**src/rtl/id_pkg.sv**
```systemverilog
// Shared encodings for the ARM decode stage: instruction fields, ALU commands,
// condition codes and status-bit positions.
package id_pkg;

  localparam logic [1:0] MODE_ARITH  = 2'b00;
  localparam logic [1:0] MODE_MEM    = 2'b01;
  localparam logic [1:0] MODE_BRANCH = 2'b10;

  localparam logic [3:0] OP_AND = 4'b0000;
  localparam logic [3:0] OP_EOR = 4'b0001;
  localparam logic [3:0] OP_SUB = 4'b0010;
  localparam logic [3:0] OP_ADD = 4'b0100;
  localparam logic [3:0] OP_ADC = 4'b0101;
  localparam logic [3:0] OP_SBC = 4'b0110;
  localparam logic [3:0] OP_TST = 4'b1000;
  localparam logic [3:0] OP_CMP = 4'b1010;
  localparam logic [3:0] OP_ORR = 4'b1100;
  localparam logic [3:0] OP_MOV = 4'b1101;
  localparam logic [3:0] OP_MVN = 4'b1111;

  localparam logic [3:0] EXE_NONE = 4'b0000;
  localparam logic [3:0] EXE_MOV  = 4'b0001;
  localparam logic [3:0] EXE_ADD  = 4'b0010;
  localparam logic [3:0] EXE_ADC  = 4'b0011;
  localparam logic [3:0] EXE_SUB  = 4'b0100;
  localparam logic [3:0] EXE_SBC  = 4'b0101;
  localparam logic [3:0] EXE_AND  = 4'b0110;
  localparam logic [3:0] EXE_ORR  = 4'b0111;
  localparam logic [3:0] EXE_EOR  = 4'b1000;
  localparam logic [3:0] EXE_MVN  = 4'b1001;

  localparam logic [3:0] COND_EQ = 4'b0000;
  localparam logic [3:0] COND_NE = 4'b0001;
  localparam logic [3:0] COND_CS = 4'b0010;
  localparam logic [3:0] COND_CC = 4'b0011;
  localparam logic [3:0] COND_MI = 4'b0100;
  localparam logic [3:0] COND_PL = 4'b0101;
  localparam logic [3:0] COND_VS = 4'b0110;
  localparam logic [3:0] COND_VC = 4'b0111;
  localparam logic [3:0] COND_HI = 4'b1000;
  localparam logic [3:0] COND_LS = 4'b1001;
  localparam logic [3:0] COND_GE = 4'b1010;
  localparam logic [3:0] COND_LT = 4'b1011;
  localparam logic [3:0] COND_GT = 4'b1100;
  localparam logic [3:0] COND_LE = 4'b1101;
  localparam logic [3:0] COND_AL = 4'b1110;

  localparam int ST_N = 3;
  localparam int ST_Z = 2;
  localparam int ST_C = 1;
  localparam int ST_V = 0;

  localparam logic [3:0] REG_PC = 4'd15;

  typedef struct packed {
    logic [3:0] exe_cmd;
    logic       mem_read;
    logic       mem_write;
    logic       wb_en;
    logic       b;
    logic       s;
  } ctrl_t;

  localparam ctrl_t CTRL_NONE = '0;

endpackage

```
**src/rtl/id_stage_cond.sv**
```systemverilog
// ARM condition-field evaluation against the {N,Z,C,V} flags.
module condition_check
  import id_pkg::*;
(
  input  logic [3:0] cond_i,
  input  logic [3:0] status_i,
  output logic       pass_o
);

  logic n, z, c, v;
  assign n = status_i[ST_N];
  assign z = status_i[ST_Z];
  assign c = status_i[ST_C];
  assign v = status_i[ST_V];

  always_comb begin
    pass_o = 1'b0;
    case (cond_i)
      COND_EQ: pass_o = z;
      COND_NE: pass_o = ~z;
      COND_CS: pass_o = c;
      COND_CC: pass_o = ~c;
      COND_MI: pass_o = n;
      COND_PL: pass_o = ~n;
      COND_VS: pass_o = v;
      COND_VC: pass_o = ~v;
      COND_HI: pass_o = c & ~z;
      COND_LS: pass_o = ~c | z;
      COND_GE: pass_o = (n == v);
      COND_LT: pass_o = (n != v);
      COND_GT: pass_o = ~z & (n == v);
      COND_LE: pass_o = z | (n != v);
      COND_AL: pass_o = 1'b1;
      default: pass_o = 1'b0;
    endcase
  end

endmodule

```
**src/rtl/id_stage_regfile.sv**
```systemverilog
// R0-R14 register file: two combinational read ports with write-back bypass,
// one write port; index 15 reads as zero and is never written.
module register_file
  import id_pkg::*;
(
  input  logic        clk,
  input  logic        rst,
  input  logic [3:0]  rd_idx_a_i,
  input  logic [3:0]  rd_idx_b_i,
  output logic [31:0] rd_data_a_o,
  output logic [31:0] rd_data_b_o,
  input  logic        wr_en_i,
  input  logic [3:0]  wr_idx_i,
  input  logic [31:0] wr_data_i
);

  logic [31:0] rf_q [0:14];

  always_ff @(posedge clk) begin
    if (rst) begin
      for (int i = 0; i < 15; i++) rf_q[i] <= 32'(i);
    end else if (wr_en_i && wr_idx_i != REG_PC) begin
      rf_q[wr_idx_i] <= wr_data_i;
    end
  end

  always_comb begin
    rd_data_a_o = '0;
    if (rd_idx_a_i != REG_PC)
      rd_data_a_o = (wr_en_i && wr_idx_i == rd_idx_a_i) ? wr_data_i : rf_q[rd_idx_a_i];
  end

  always_comb begin
    rd_data_b_o = '0;
    if (rd_idx_b_i != REG_PC)
      rd_data_b_o = (wr_en_i && wr_idx_i == rd_idx_b_i) ? wr_data_i : rf_q[rd_idx_b_i];
  end

endmodule

```
**src/rtl/id_stage.sv**
```systemverilog
// ARM instruction-decode stage: register-file read, control decode with
// condition/hazard gating, and hazard-unit source indices.
module id_stage
  import id_pkg::*;
(
  input  logic        clk,
  input  logic        rst,
  input  logic [31:0] PC_in,
  input  logic [31:0] Instruction,
  input  logic [3:0]  status,
  input  logic        hazard,
  input  logic        wb_en,
  input  logic [3:0]  wb_dest,
  input  logic [31:0] wb_value,
  output logic [31:0] PC,
  output logic [31:0] Val_Rn,
  output logic [31:0] Val_Rm,
  output logic [3:0]  exe_cmd,
  output logic        mem_read,
  output logic        mem_write,
  output logic        wb_en_out,
  output logic        B,
  output logic        S,
  output logic        imm,
  output logic [11:0] shift_operand,
  output logic [23:0] signed_imm_24,
  output logic [3:0]  dest,
  output logic [3:0]  src1,
  output logic [3:0]  src2,
  output logic        two_src
);

  logic [1:0] mode;
  logic [3:0] opcode;
  logic       s_bit;
  logic       cond_pass;
  ctrl_t      ctrl_raw;
  ctrl_t      ctrl;

  assign mode   = Instruction[27:26];
  assign opcode = Instruction[24:21];
  assign s_bit  = Instruction[20];

  register_file u_rf (
    .clk         (clk),
    .rst         (rst),
    .rd_idx_a_i  (Instruction[19:16]),
    .rd_idx_b_i  (Instruction[3:0]),
    .rd_data_a_o (Val_Rn),
    .rd_data_b_o (Val_Rm),
    .wr_en_i     (wb_en),
    .wr_idx_i    (wb_dest),
    .wr_data_i   (wb_value)
  );

  condition_check u_cond (
    .cond_i   (Instruction[31:28]),
    .status_i (status),
    .pass_o   (cond_pass)
  );

  always_comb begin
    ctrl_raw = CTRL_NONE;
    case (mode)
      MODE_ARITH: begin
        ctrl_raw.wb_en = 1'b1;
        ctrl_raw.s     = s_bit;
        case (opcode)
          OP_MOV: ctrl_raw.exe_cmd = EXE_MOV;
          OP_MVN: ctrl_raw.exe_cmd = EXE_MVN;
          OP_ADD: ctrl_raw.exe_cmd = EXE_ADD;
          OP_ADC: ctrl_raw.exe_cmd = EXE_ADC;
          OP_SUB: ctrl_raw.exe_cmd = EXE_SUB;
          OP_SBC: ctrl_raw.exe_cmd = EXE_SBC;
          OP_AND: ctrl_raw.exe_cmd = EXE_AND;
          OP_ORR: ctrl_raw.exe_cmd = EXE_ORR;
          OP_EOR: ctrl_raw.exe_cmd = EXE_EOR;
          // Compare/test only set flags: no write-back, S always on
          OP_CMP: begin
            ctrl_raw.exe_cmd = EXE_SUB;
            ctrl_raw.wb_en   = 1'b0;
            ctrl_raw.s       = 1'b1;
          end
          OP_TST: begin
            ctrl_raw.exe_cmd = EXE_AND;
            ctrl_raw.wb_en   = 1'b0;
            ctrl_raw.s       = 1'b1;
          end
          default: ctrl_raw = CTRL_NONE;
        endcase
      end
      MODE_MEM: begin
        ctrl_raw.exe_cmd = EXE_ADD;
        if (s_bit) begin
          ctrl_raw.mem_read = 1'b1;
          ctrl_raw.wb_en    = 1'b1;
        end else begin
          ctrl_raw.mem_write = 1'b1;
        end
      end
      MODE_BRANCH: ctrl_raw.b = 1'b1;
      default:     ctrl_raw = CTRL_NONE;
    endcase
  end

  assign ctrl = (rst || hazard || !cond_pass) ? CTRL_NONE : ctrl_raw;

  assign exe_cmd   = ctrl.exe_cmd;
  assign mem_read  = ctrl.mem_read;
  assign mem_write = ctrl.mem_write;
  assign wb_en_out = ctrl.wb_en;
  assign B         = ctrl.b;
  assign S         = ctrl.s;

  assign PC            = PC_in;
  assign imm           = Instruction[25];
  assign shift_operand = Instruction[11:0];
  assign signed_imm_24 = Instruction[23:0];
  assign dest          = Instruction[15:12];

  // Stores read Rd as data, so the hazard unit must see it as the second source
  assign src1    = Instruction[19:16];
  assign src2    = ctrl_raw.mem_write ? Instruction[15:12] : Instruction[3:0];
  assign two_src = ~Instruction[25] | ctrl_raw.mem_write;

endmodule

```
**config.mk**
```make
export PLATFORM = asap7
export DESIGN_NAME = id_stage
export DESIGN_NICKNAME = d
export VERILOG_FILES = /design/src/rtl/id_pkg.sv /design/src/rtl/id_stage_cond.sv /design/src/rtl/id_stage_regfile.sv /design/src/rtl/id_stage.sv
export SDC_FILE = /design/constraint.sdc
export NUM_CORES = 1
export LEC_CHECK = 0
export ABC_AREA = 1
export BUFFER_PORTS_ARGS = -buffer_cell BUFx2_ASAP7_75t_R
export CORE_UTILIZATION = 65
export CORNER = WC
export CTS_BUF_LIST = BUFx8_ASAP7_75t_R
export DETAILED_ROUTE_END_ITERATION = 8
export PLACE_DENSITY_LB_ADDON = 0.08
export SETUP_SLACK_MARGIN = 50.0
export SYNTH_ARGS = -nofsm -noshare
export SYNTH_HDL_FRONTEND = slang
export SYNTH_SLANG_ARGS = --single-unit
```
**constraint.sdc**
```tcl
# times in ps, capacitances in fF
create_clock -name clk -period 618 [get_ports clk]
set_clock_uncertainty 5 [all_clocks]
set_input_delay 61.8 -clock clk [delete_from_list [all_inputs] [get_ports clk]]
set_output_delay 61.8 -clock clk [all_outputs]
set_load 5 [all_outputs]
```
==> metrics.cfg, run 1 <==
[critical_path]
rrSetupSlack_ps = 440
crit_buf_inv = 3
startpoint_type = input pin
critPathCapture = Val_Rm[12]
crit_family = buffers and inverters
worst-path-stages = 8
r2r_end = u_rf.rf_q[10][6]
critPathMaxStageDelay_ps = 98
critPathMaxFanout = 100
critPathKind = in -> out
r2r_start = u_rf.rf_q[10][6]
slowest_stage = BUFx8
reg2reg_depth = 2
cp_cell_sequence = BUFx8, BUFx8, NOR2x1, OA21x2, AOI21x1, OAI21x1, AOI21x1, BUFx2
arrival_ps = 534
cp.required_ps = 551
endpoint_kind = output port
critPathLaunch = Instruction[0]

[layout]
multi_input_area_um2 = 242
largest_reg_flops = 480
synthToLayoutAreaGrowth_pct = 2.98
nFillCells = 3506
antennaDiodeCount = 0
post-route-util_pct = 68.0
reg.largest.list = u_rf.rf_q (480)
drive_above_1_share_pct = 27.5
top_register = u_rf.rf_q
nNetsFinal = 3659
register_area_um2 = 140

[sta]
hold_slack_ps = 6.33
rsz0062_at_grt = false
hold_viol_final = 0
finalCritPeriodShare_pct = 97.2
setup_violations = 0
relSlewSlack_pct = 11.7
tns_ps = 0
final-max-slew-violation-count = 0
worstMarginPinSlew_ps = 282
max_freq_mhz = 1660
fin_ws_ps = 17.0
period_minus_slack_ps = 601

[clock_tree]
numCtsBuffers = 60
clock-root-buffer = BUFx8
clkLatencyLatePin_ps = 133
cts_sinks = 480
clk_pin_slew_ps = 21
clk_path_buf_depth = 3
cts_tree = built
h-tree-depth = 2
cts_setup_buffers = 0

[placement]
numPortBuffers = 174
gp_congestion = 0.594
detailed_place_hpwl_um = 7700
dpl_worst_slack_ps = 74.8

[drt]
viasPerCell = 9.12
post-route-drc-count = 0
final_antenna_net_count = 0
vias = 34946
firstDrtPassIters = 4
drtIter0Drc = 638
wl_per_cell_um = 3.33
routed_wirelength_um = 12800

[synthesis]
syn_area_um2 = 439
ys_ff_latch = 480
synthCells = 3651
syn_nets = 3759
syn_avg_cell_area_um2 = 0.120
synth_cell_types = 31
seq_area_frac_synth_pct = 31.9
synth_warnings = 2

[floorplan]
coreArea_um2 = 665
die_x_um = 28.0
dieArea_um2 = 784
placementRows = 95
die_y_um = 28.0
io_pins = 263
start_util_pct = 66.1

[power]
intPower_uw = 1210
swShare_pct = 28.5
seqPwrFrac_pct = 43.9
p_switching_uw = 486
power.density_nw_per_um2 = 3760
leakagePower_uw = 5.49
ir_drop_mv = 1.81
comb_power_share_pct = 19.8
p_clk_share_pct = 36.3

[job]
drv_cap = 0

[grt]
grt_max_degree = 101
first_global_vias = 30961
grt_pass1_wl_um = 18500
grt_use_total_pct = 18.9
grt_overflow = 0

[run_status]
outcome = finished clean

[worst_hold_path]
min_path_type = in -> reg

## cell usage after synthesis, drive strengths merged
library cell	count	area share, %
AO21	584	12
BUF	490	8.5
DFFHQN	480	32
INV	464	4.7
AO22	364	12
AOI21	251	6.7
OAI21	195	5.2
OA21	159	3.7
NOR2	151	3.0
AND2	125	2.5
AND3	103	2.1
NAND2	90	1.9
AOI211	64	2.5
OAI22	59	2.0
AO32	29	0.77
AOI22	23	0.76
XOR2	6	0.22
XNOR2	5	0.18
OR3	4	0.080
OR4	3	0.070
AND4	1	0.023
NOR3	1	0.037
## placed cells by master (no fill, tap or decap), types with 3 or more instances in the layout
cell and count:
AOI21x1 251, AND2x2 125, NAND2x2 6, OAI22x1 59
XOR2x2 6, BUFx8 84, INVx4 4, OA21x2 159
AO21x1 584, AOI22x1 23, INVx1 473, OR3x1 4
BUFx2 248, NAND2x1 84, AOI211x1 64, NOR2x1 151
BUFx5 16, OAI21x1 195, XNOR2x2 5, AO22x2 263
AND3x1 103, AO22x1 101, INVx3 5, OR4x1 3
BUFx3 27, INVx5 3, AO32x1 29, INVx2 5
DFFHQNx1 480, BUFx6f 32
## through the flow
stage          power, uW  cells  area [um2]
3_3_place_gp        1100   3696         435
2_1_floorplan       1050   3651         439
6_report            1700   3833         452
3_5_place_dp        1100   3696         435
5_1_grt             1730   3833         452
4_1_cts             1690   3833         452
## cells by family after synthesis
kind of cell / share of synthesized area, %
compound gates: 45.0
flops: 31.9
simple gates: 9.63
xor+xnor: 0.402
buf+inv: 13.1
## final cells by class
type / count / share of cell area [%]
flip-flops and latches: 480 / 31.0
clock inverters: 26 / 0.281
well taps: 238 / 1.53
multi-input cells: 2217 / 53.4
clock buffers: 80 / 3.10
repair buffers: 328 / 6.14
inverters: 464 / 4.58
## tightest hold or removal path, stage by stage
cell,delay (ps)
BUFx2,23
BUFx2,41
AO22x2,39
## what timing repair did
action                                  CTS  global route
endpoints found under the setup margin    0            11
hold buffers                             31             0
endpoints found under the hold margin   380             0
resized for setup                         0             3
## worst min-delay path by stage
stage,from,endpoint,slack (ps),cells after the start
2_1_floorplan,wb_value[2],u_rf.rf_q[12][2],66,2
3_3_place_gp,u_rf.rf_q[14][2],u_rf.rf_q[14][2],77,1
3_5_place_dp,u_rf.rf_q[14][2],u_rf.rf_q[14][2],76,1
4_1_cts,wb_value[1],u_rf.rf_q[4][1],2,3
5_1_grt,wb_value[1],u_rf.rf_q[8][1],0.3,3
6_report,wb_value[1],u_rf.rf_q[4][1],6,3
## per-layer routing
metal | GRT usage, % | part of all wire, % | wire, um | vias to the layer above
M7 | 0.0709 | 0.039 | 5 | -
M6 | 0.173 | 0.094 | 12 | 2
M5 | 4.31 | 3.6 | 459 | 31
M4 | 6.13 | 17 | 2230 | 491
M3 | 38.7 | 48 | 6140 | 3456
M2 | 42.7 | 31 | 3910 | 18713
M1 | - | - | - | 12253
## power groups by stage
stage / Sequential [uW] / Clock, uW / Combinational, uW
5_1_grt: 748 / 638 / 347
2_1_floorplan: 771 / 0 / 280
4_1_cts: 748 / 612 / 333
6_report: 747 / 617 / 338
3_5_place_dp: 772 / 0 / 330
3_3_place_gp: 771 / 0 / 327
Power figures use the tool's default switching activity.
==> inputs of run 2 (changes only) <==
CTS_BUF_LIST = default   (was BUFx8_ASAP7_75t_R)
==> metrics.cfg, run 2 (same netlist as run 1, synthesis figures left out) <==
[clock_tree]
cts_setup_buffers = 0  ; unchanged
h-tree-depth = 1  ; -1
cts_sinks = 480  ; unchanged
numCtsBuffers = 29  ; -52%
clkLatencyLatePin_ps = 149  ; +15 ps
cts_tree = built
clock-root-buffer = BUFx8
clk_path_buf_depth = 3  ; unchanged
clk_pin_slew_ps = 25  ; +4 ps

[power]
ir_drop_mv = 2.44  ; +35%
power_uw = 1680  ; -1.6%
leakagePower_uw = 5.49  ; about the same
power.density_nw_per_um2 = 3720  ; -1.2%

[drt]
post-route-drc-count = 0  ; unchanged
final_antenna_net_count = 0  ; unchanged
vias = 34841  ; -0.30%
wl_m3_um = 6170  ; +0.55%
routed_wirelength_um = 12700  ; -0.35%
wl_per_cell_um = 3.35  ; +0.67%
wl_m2_um = 3940  ; +0.72%
viasPerCell = 9.18  ; +0.72%
dr_wl_m4_um = 2170  ; -2.7%
firstDrtPassIters = 4  ; unchanged
drtIter0Drc = 714  ; +12%

[critical_path]
critPathMaxFanout = 100  ; unchanged
arrival_ps = 513  ; -22 ps
critPathKind = in -> out
crit_family = buffers and inverters
startpoint_type = input pin
cp.required_ps = 551  ; about the same
r2r_start = u_rf.rf_q[10][23]
crit_buf_inv = 3  ; unchanged
worst-path-stages = 8  ; unchanged
cp_cell_sequence = BUFx8, BUFx8, NOR2x1, OA21x2, AOI21x1, OAI21x1, AOI21x1, BUFx2
rrSetupSlack_ps = 437  ; -3 ps
critPathMaxStageDelay_ps = 104  ; +6 ps
reg2reg_depth = 2  ; unchanged
r2r_end = u_rf.rf_q[10][23]
endpoint_kind = output port
slowest_stage = BUFx8

[placement]
numPortBuffers = 174  ; unchanged
gp_congestion = 0.594  ; unchanged
dpl.cell_count = 3696  ; unchanged
detailed_place_hpwl_um = 7700  ; unchanged
placed_area_um2 = 435  ; unchanged

[floorplan]
io_pins = 263  ; unchanged
dieArea_um2 = 784  ; unchanged
start_util_pct = 66.1  ; unchanged
die_y_um = 28.0  ; unchanged
placementRows = 95  ; unchanged
die_x_um = 28.0  ; unchanged
coreArea_um2 = 665  ; unchanged

[sta]
finalCritPeriodShare_pct = 93.7  ; -3.5 points
tns_ps = 0  ; unchanged
max_freq_mhz = 1730  ; +3.7%
rsz0062_at_grt = false
hold_viol_final = 0  ; unchanged
setup_violations = 0  ; unchanged
final-max-slew-violation-count = 0  ; unchanged
relSlewSlack_pct = 17.6  ; +5.9 points
period_minus_slack_ps = 579  ; -21.6 ps
worstMarginPinSlew_ps = 264  ; -18.8 ps

[layout]
synthToLayoutAreaGrowth_pct = 2.64
final_cell_area_um2 = 451  ; -0.33%
layout_commonest_cell = AO21x1
layout_common_cells = AO21x1, DFFHQNx1, INVx1, BUFx2, AO22x2
top_register = u_rf.rf_q
largest_reg_flops = 480  ; unchanged
antennaDiodeCount = 0  ; unchanged
fin_cells = 3794  ; -1.0%
reg.largest.list = u_rf.rf_q (480)
nNetsFinal = 3642  ; -0.46%
drive_above_1_share_pct = 27.3  ; -0.20 points

[worst_hold_path]
min_to = u_rf.rf_q[6][23]
holdCritStartpoint = wb_value[23]
whs_path_depth = 3  ; unchanged
min_path_type = in -> reg

[grt]
grt_max_degree = 101  ; unchanged
grt_pass1_wl_um = 18400  ; -0.41%
first_global_vias = 30666  ; -0.95%
grt_overflow = 0  ; unchanged
grt_use_total_pct = 18.8  ; -0.13 points

[job]
drv_cap = 0  ; unchanged

[run_status]
outcome = finished clean

run 2: layout make-up:
cell class | count | area [um2]
multi-input cells | 2217 | 242
inverters | 464 | 20.7
fillers | 3484 | 214
flip-flops and latches | 480 | 140
clock buffers | 47 | 11.8
repair buffers | 342 | 28.8
well taps | 238 | 6.94
clock inverters | 6 | 0.889
run 2: tightest hold or removal path, cell delays in order:
cell,delay [ps]
BUFx2,23
BUFx2,51
AO22x1,44
run 2: through the flow:
step	setup WS, ps	utilization (%)	hold slack (ps)
2_1_floorplan	185	-	66.0
3_3_place_gp	70.5	65.4	76.6
3_5_place_dp	74.8	65.4	76.2
4_1_cts	74.5	67.7	0.340
5_1_grt	36.4	67.8	0.235
6_report	38.7	67.8	3.54
run 2: repair_timing:
item / CTS / global route
hold buffers: 41 / 4
resized for setup: 0 / 4
setup endpoints to repair: 0 / 11
endpoints found under the hold margin: 452 / 14
run 2: power by group:
| group | internal [uW] | switching (uW) | leakage [uW] |
|---|---|---|---|
| Combinational | 126 | 210 | 3.99 |
| Clock | 319 | 271 | 0.264 |
| Sequential | 739 | 6.76 | 1.23 |
run 2: worst max path at each step:
stage / from / endpoint
4_1_cts: Instruction[16] / Val_Rn[13]
6_report: Instruction[0] / Val_Rm[12]
3_3_place_gp: Instruction[16] / Val_Rn[13]
2_1_floorplan: Instruction[29] / B
5_1_grt: Instruction[0] / Val_Rm[12]
3_5_place_dp: Instruction[16] / Val_Rn[13]
run 2: per-layer routing:
layer  part of all wire, %  global-route usage [%]
M2                      31                    42.9
M3                      49                    38.9
M4                      17                    5.16
M5                     3.3                    3.92
M6                   0.071                   0.173
M7                   0.039                  0.0709
==> inputs of run 3 (changes only) <==
RECOVER_POWER = 50   (was default)
==> metrics.cfg, run 3 (same netlist as run 1, synthesis figures left out) <==
[clock_tree]
h-tree-depth = 1  ; unchanged
cts_sinks = 480  ; unchanged
cts_tree = built
cts_setup_buffers = 0  ; unchanged
clock-root-buffer = BUFx8
clk_path_buf_depth = 3  ; unchanged
numCtsBuffers = 29  ; unchanged
clkLatencyLatePin_ps = 149  ; about the same
clk_pin_slew_ps = 25  ; about the same

[sta]
rsz0062_at_grt = false
tns_ps = 0  ; unchanged
setup_violations = 0  ; unchanged
final-max-slew-violation-count = 66  ; +66
max_freq_mhz = 1730  ; about the same
period_minus_slack_ps = 579  ; -0.404 ps
hold_viol_final = 0  ; unchanged
relSlewSlack_pct = -22.4  ; -40 points
finalCritPeriodShare_pct = 93.7  ; about the same
worstMarginPinSlew_ps = 392  ; +128 ps

[worst_hold_path]
min_path_type = in -> reg

[critical_path]
endpoint_kind = output port
critPathKind = in -> out
arrival_ps = 512  ; about the same
cp.required_ps = 551  ; about the same
startpoint_type = input pin
critPathMaxFanout = 100  ; unchanged

[layout]
layout_commonest_cell = AO21x1
top_register = u_rf.rf_q
synthToLayoutAreaGrowth_pct = 2.42
antennaDiodeCount = 0  ; unchanged
layout_common_cells = AO21x1, DFFHQNx1, INVx1, BUFx2, AOI21x1
largest_reg_flops = 480  ; unchanged
nNetsFinal = 3642  ; unchanged
reg.largest.list = u_rf.rf_q (480)
drive_above_1_share_pct = 26.4  ; -0.90 points

[drt]
post-route-drc-count = 0  ; unchanged
firstDrtPassIters = 5  ; +1
routed_wirelength_um = 12700  ; about the same
vias = 34821  ; -0.057%
viasPerCell = 9.18  ; about the same
final_antenna_net_count = 0  ; unchanged
dr_wl_m4_um = 2160  ; -0.46%
wl_m3_um = 6170  ; about the same
drtIter0Drc = 672  ; -5.9%
wl_per_cell_um = 3.35  ; about the same
wl_m2_um = 3940  ; about the same

[placement]
detailed_place_hpwl_um = 7700  ; unchanged
gp_congestion = 0.594  ; unchanged
numPortBuffers = 174  ; unchanged

[floorplan]
placementRows = 95  ; unchanged
io_pins = 263  ; unchanged
start_util_pct = 66.1  ; unchanged
die_y_um = 28.0  ; unchanged
die_x_um = 28.0  ; unchanged
coreArea_um2 = 665  ; unchanged
dieArea_um2 = 784  ; unchanged

[run_status]
failed_checks = max-slew violations
outcome = complete, but fails checks

[grt]
grt_max_degree = 101  ; unchanged
grt_use_total_pct = 18.8  ; unchanged
grt_pass1_wl_um = 18400  ; unchanged
grt_overflow = 0  ; unchanged
first_global_vias = 30666  ; unchanged

[power]
leakagePower_uw = 5.43  ; -1.0%
ir_drop_mv = 2.44  ; +0.14%
power_uw = 1680  ; about the same
power.density_nw_per_um2 = 3720  ; +0.16%

[job]
drv_cap = 0  ; unchanged

-- run 3: cell count changes in the layout (fill, tap and decap cells not counted) --
| cell | change |
|---|---|
| BUFx2 | +11 |
| INVx1 | +3 |
| AO22x1 | +29 |
| AO22x2 | -29 |
| BUFx6f | -3 |
| INVx5 | -1 |
| INVx2 | -2 |
| BUFx3 | -5 |
| BUFx5 | -3 |
-- run 3: final cells by class --
| class | count | area, um2 |
|---|---|---|
| multi-input cells | 2217 | 241 |
| clock inverters | 6 | 0.889 |
| inverters | 464 | 20.6 |
| clock buffers | 47 | 11.8 |
| flip-flops and latches | 480 | 140 |
| repair buffers | 342 | 28.4 |
| well taps | 238 | 6.94 |
| fillers | 3509 | 215 |
-- run 3: layer usage --
metal  track usage [%]  vias to the layer above  share of wire [%]
M7              0.0709                        -              0.039
M5                3.92                       35                3.3
M2                42.9                    18700                 31
M4                5.16                      445                 17
M1                   -                    12197                  -
M3                38.9                     3440                 49
M6               0.173                        4              0.094
-- run 3: path summary, 6_finish.rpt --
path / start / endpoint / slack, ps / depth (start not counted)
hold reg to reg: u_rf.rf_q[14][2] / u_rf.rf_q[14][2] / 77 / 1
setup / recovery: Instruction[0] / Val_Rm[12] / 39 / 8
hold / removal: wb_value[23] / u_rf.rf_q[6][23] / 3 / 3
setup reg to reg: u_rf.rf_q[10][23] / u_rf.rf_q[10][23] / 437 / 2
-- run 3: worst max-delay path, stage by stage --
cell and delay (ps):
BUFx8 44, BUFx8 107, NOR2x1 55, OA21x2 49, AOI21x1 21, OAI21x1 29
AOI21x1 22, BUFx2 47
-- run 3: what timing repair did --
item                                   in CTS  in global routing
hold buffers                               41                  4
gates resized for setup                     0                  4
endpoints found under the hold margin     452                 14
setup endpoints to repair                   0                 11
-- run 3: per-stage QoR --
step	util, %	std cells	worst slack, ps	area [um2]	hold slack (ps)
5_1_grt	67.7	3794	36.4	450	-0.549
2_1_floorplan	-	3651	185	439	66.0
3_5_place_dp	65.4	3696	74.8	435	76.2
3_3_place_gp	65.4	3696	70.5	435	76.6
6_report	67.7	3794	39.1	450	3.29
4_1_cts	67.7	3790	74.5	450	0.340
-- run 3: report_power, final --
part / total [uW] / internal [uW] / leakage (uW) / switching [uW]
Sequential: 747 / 739 / 1.23 / 6.76
Combinational: 338 / 125 / 3.93 / 209
Clock: 590 / 319 / 0.264 / 271
Total: 1680 / 1180 / 5.43 / 487
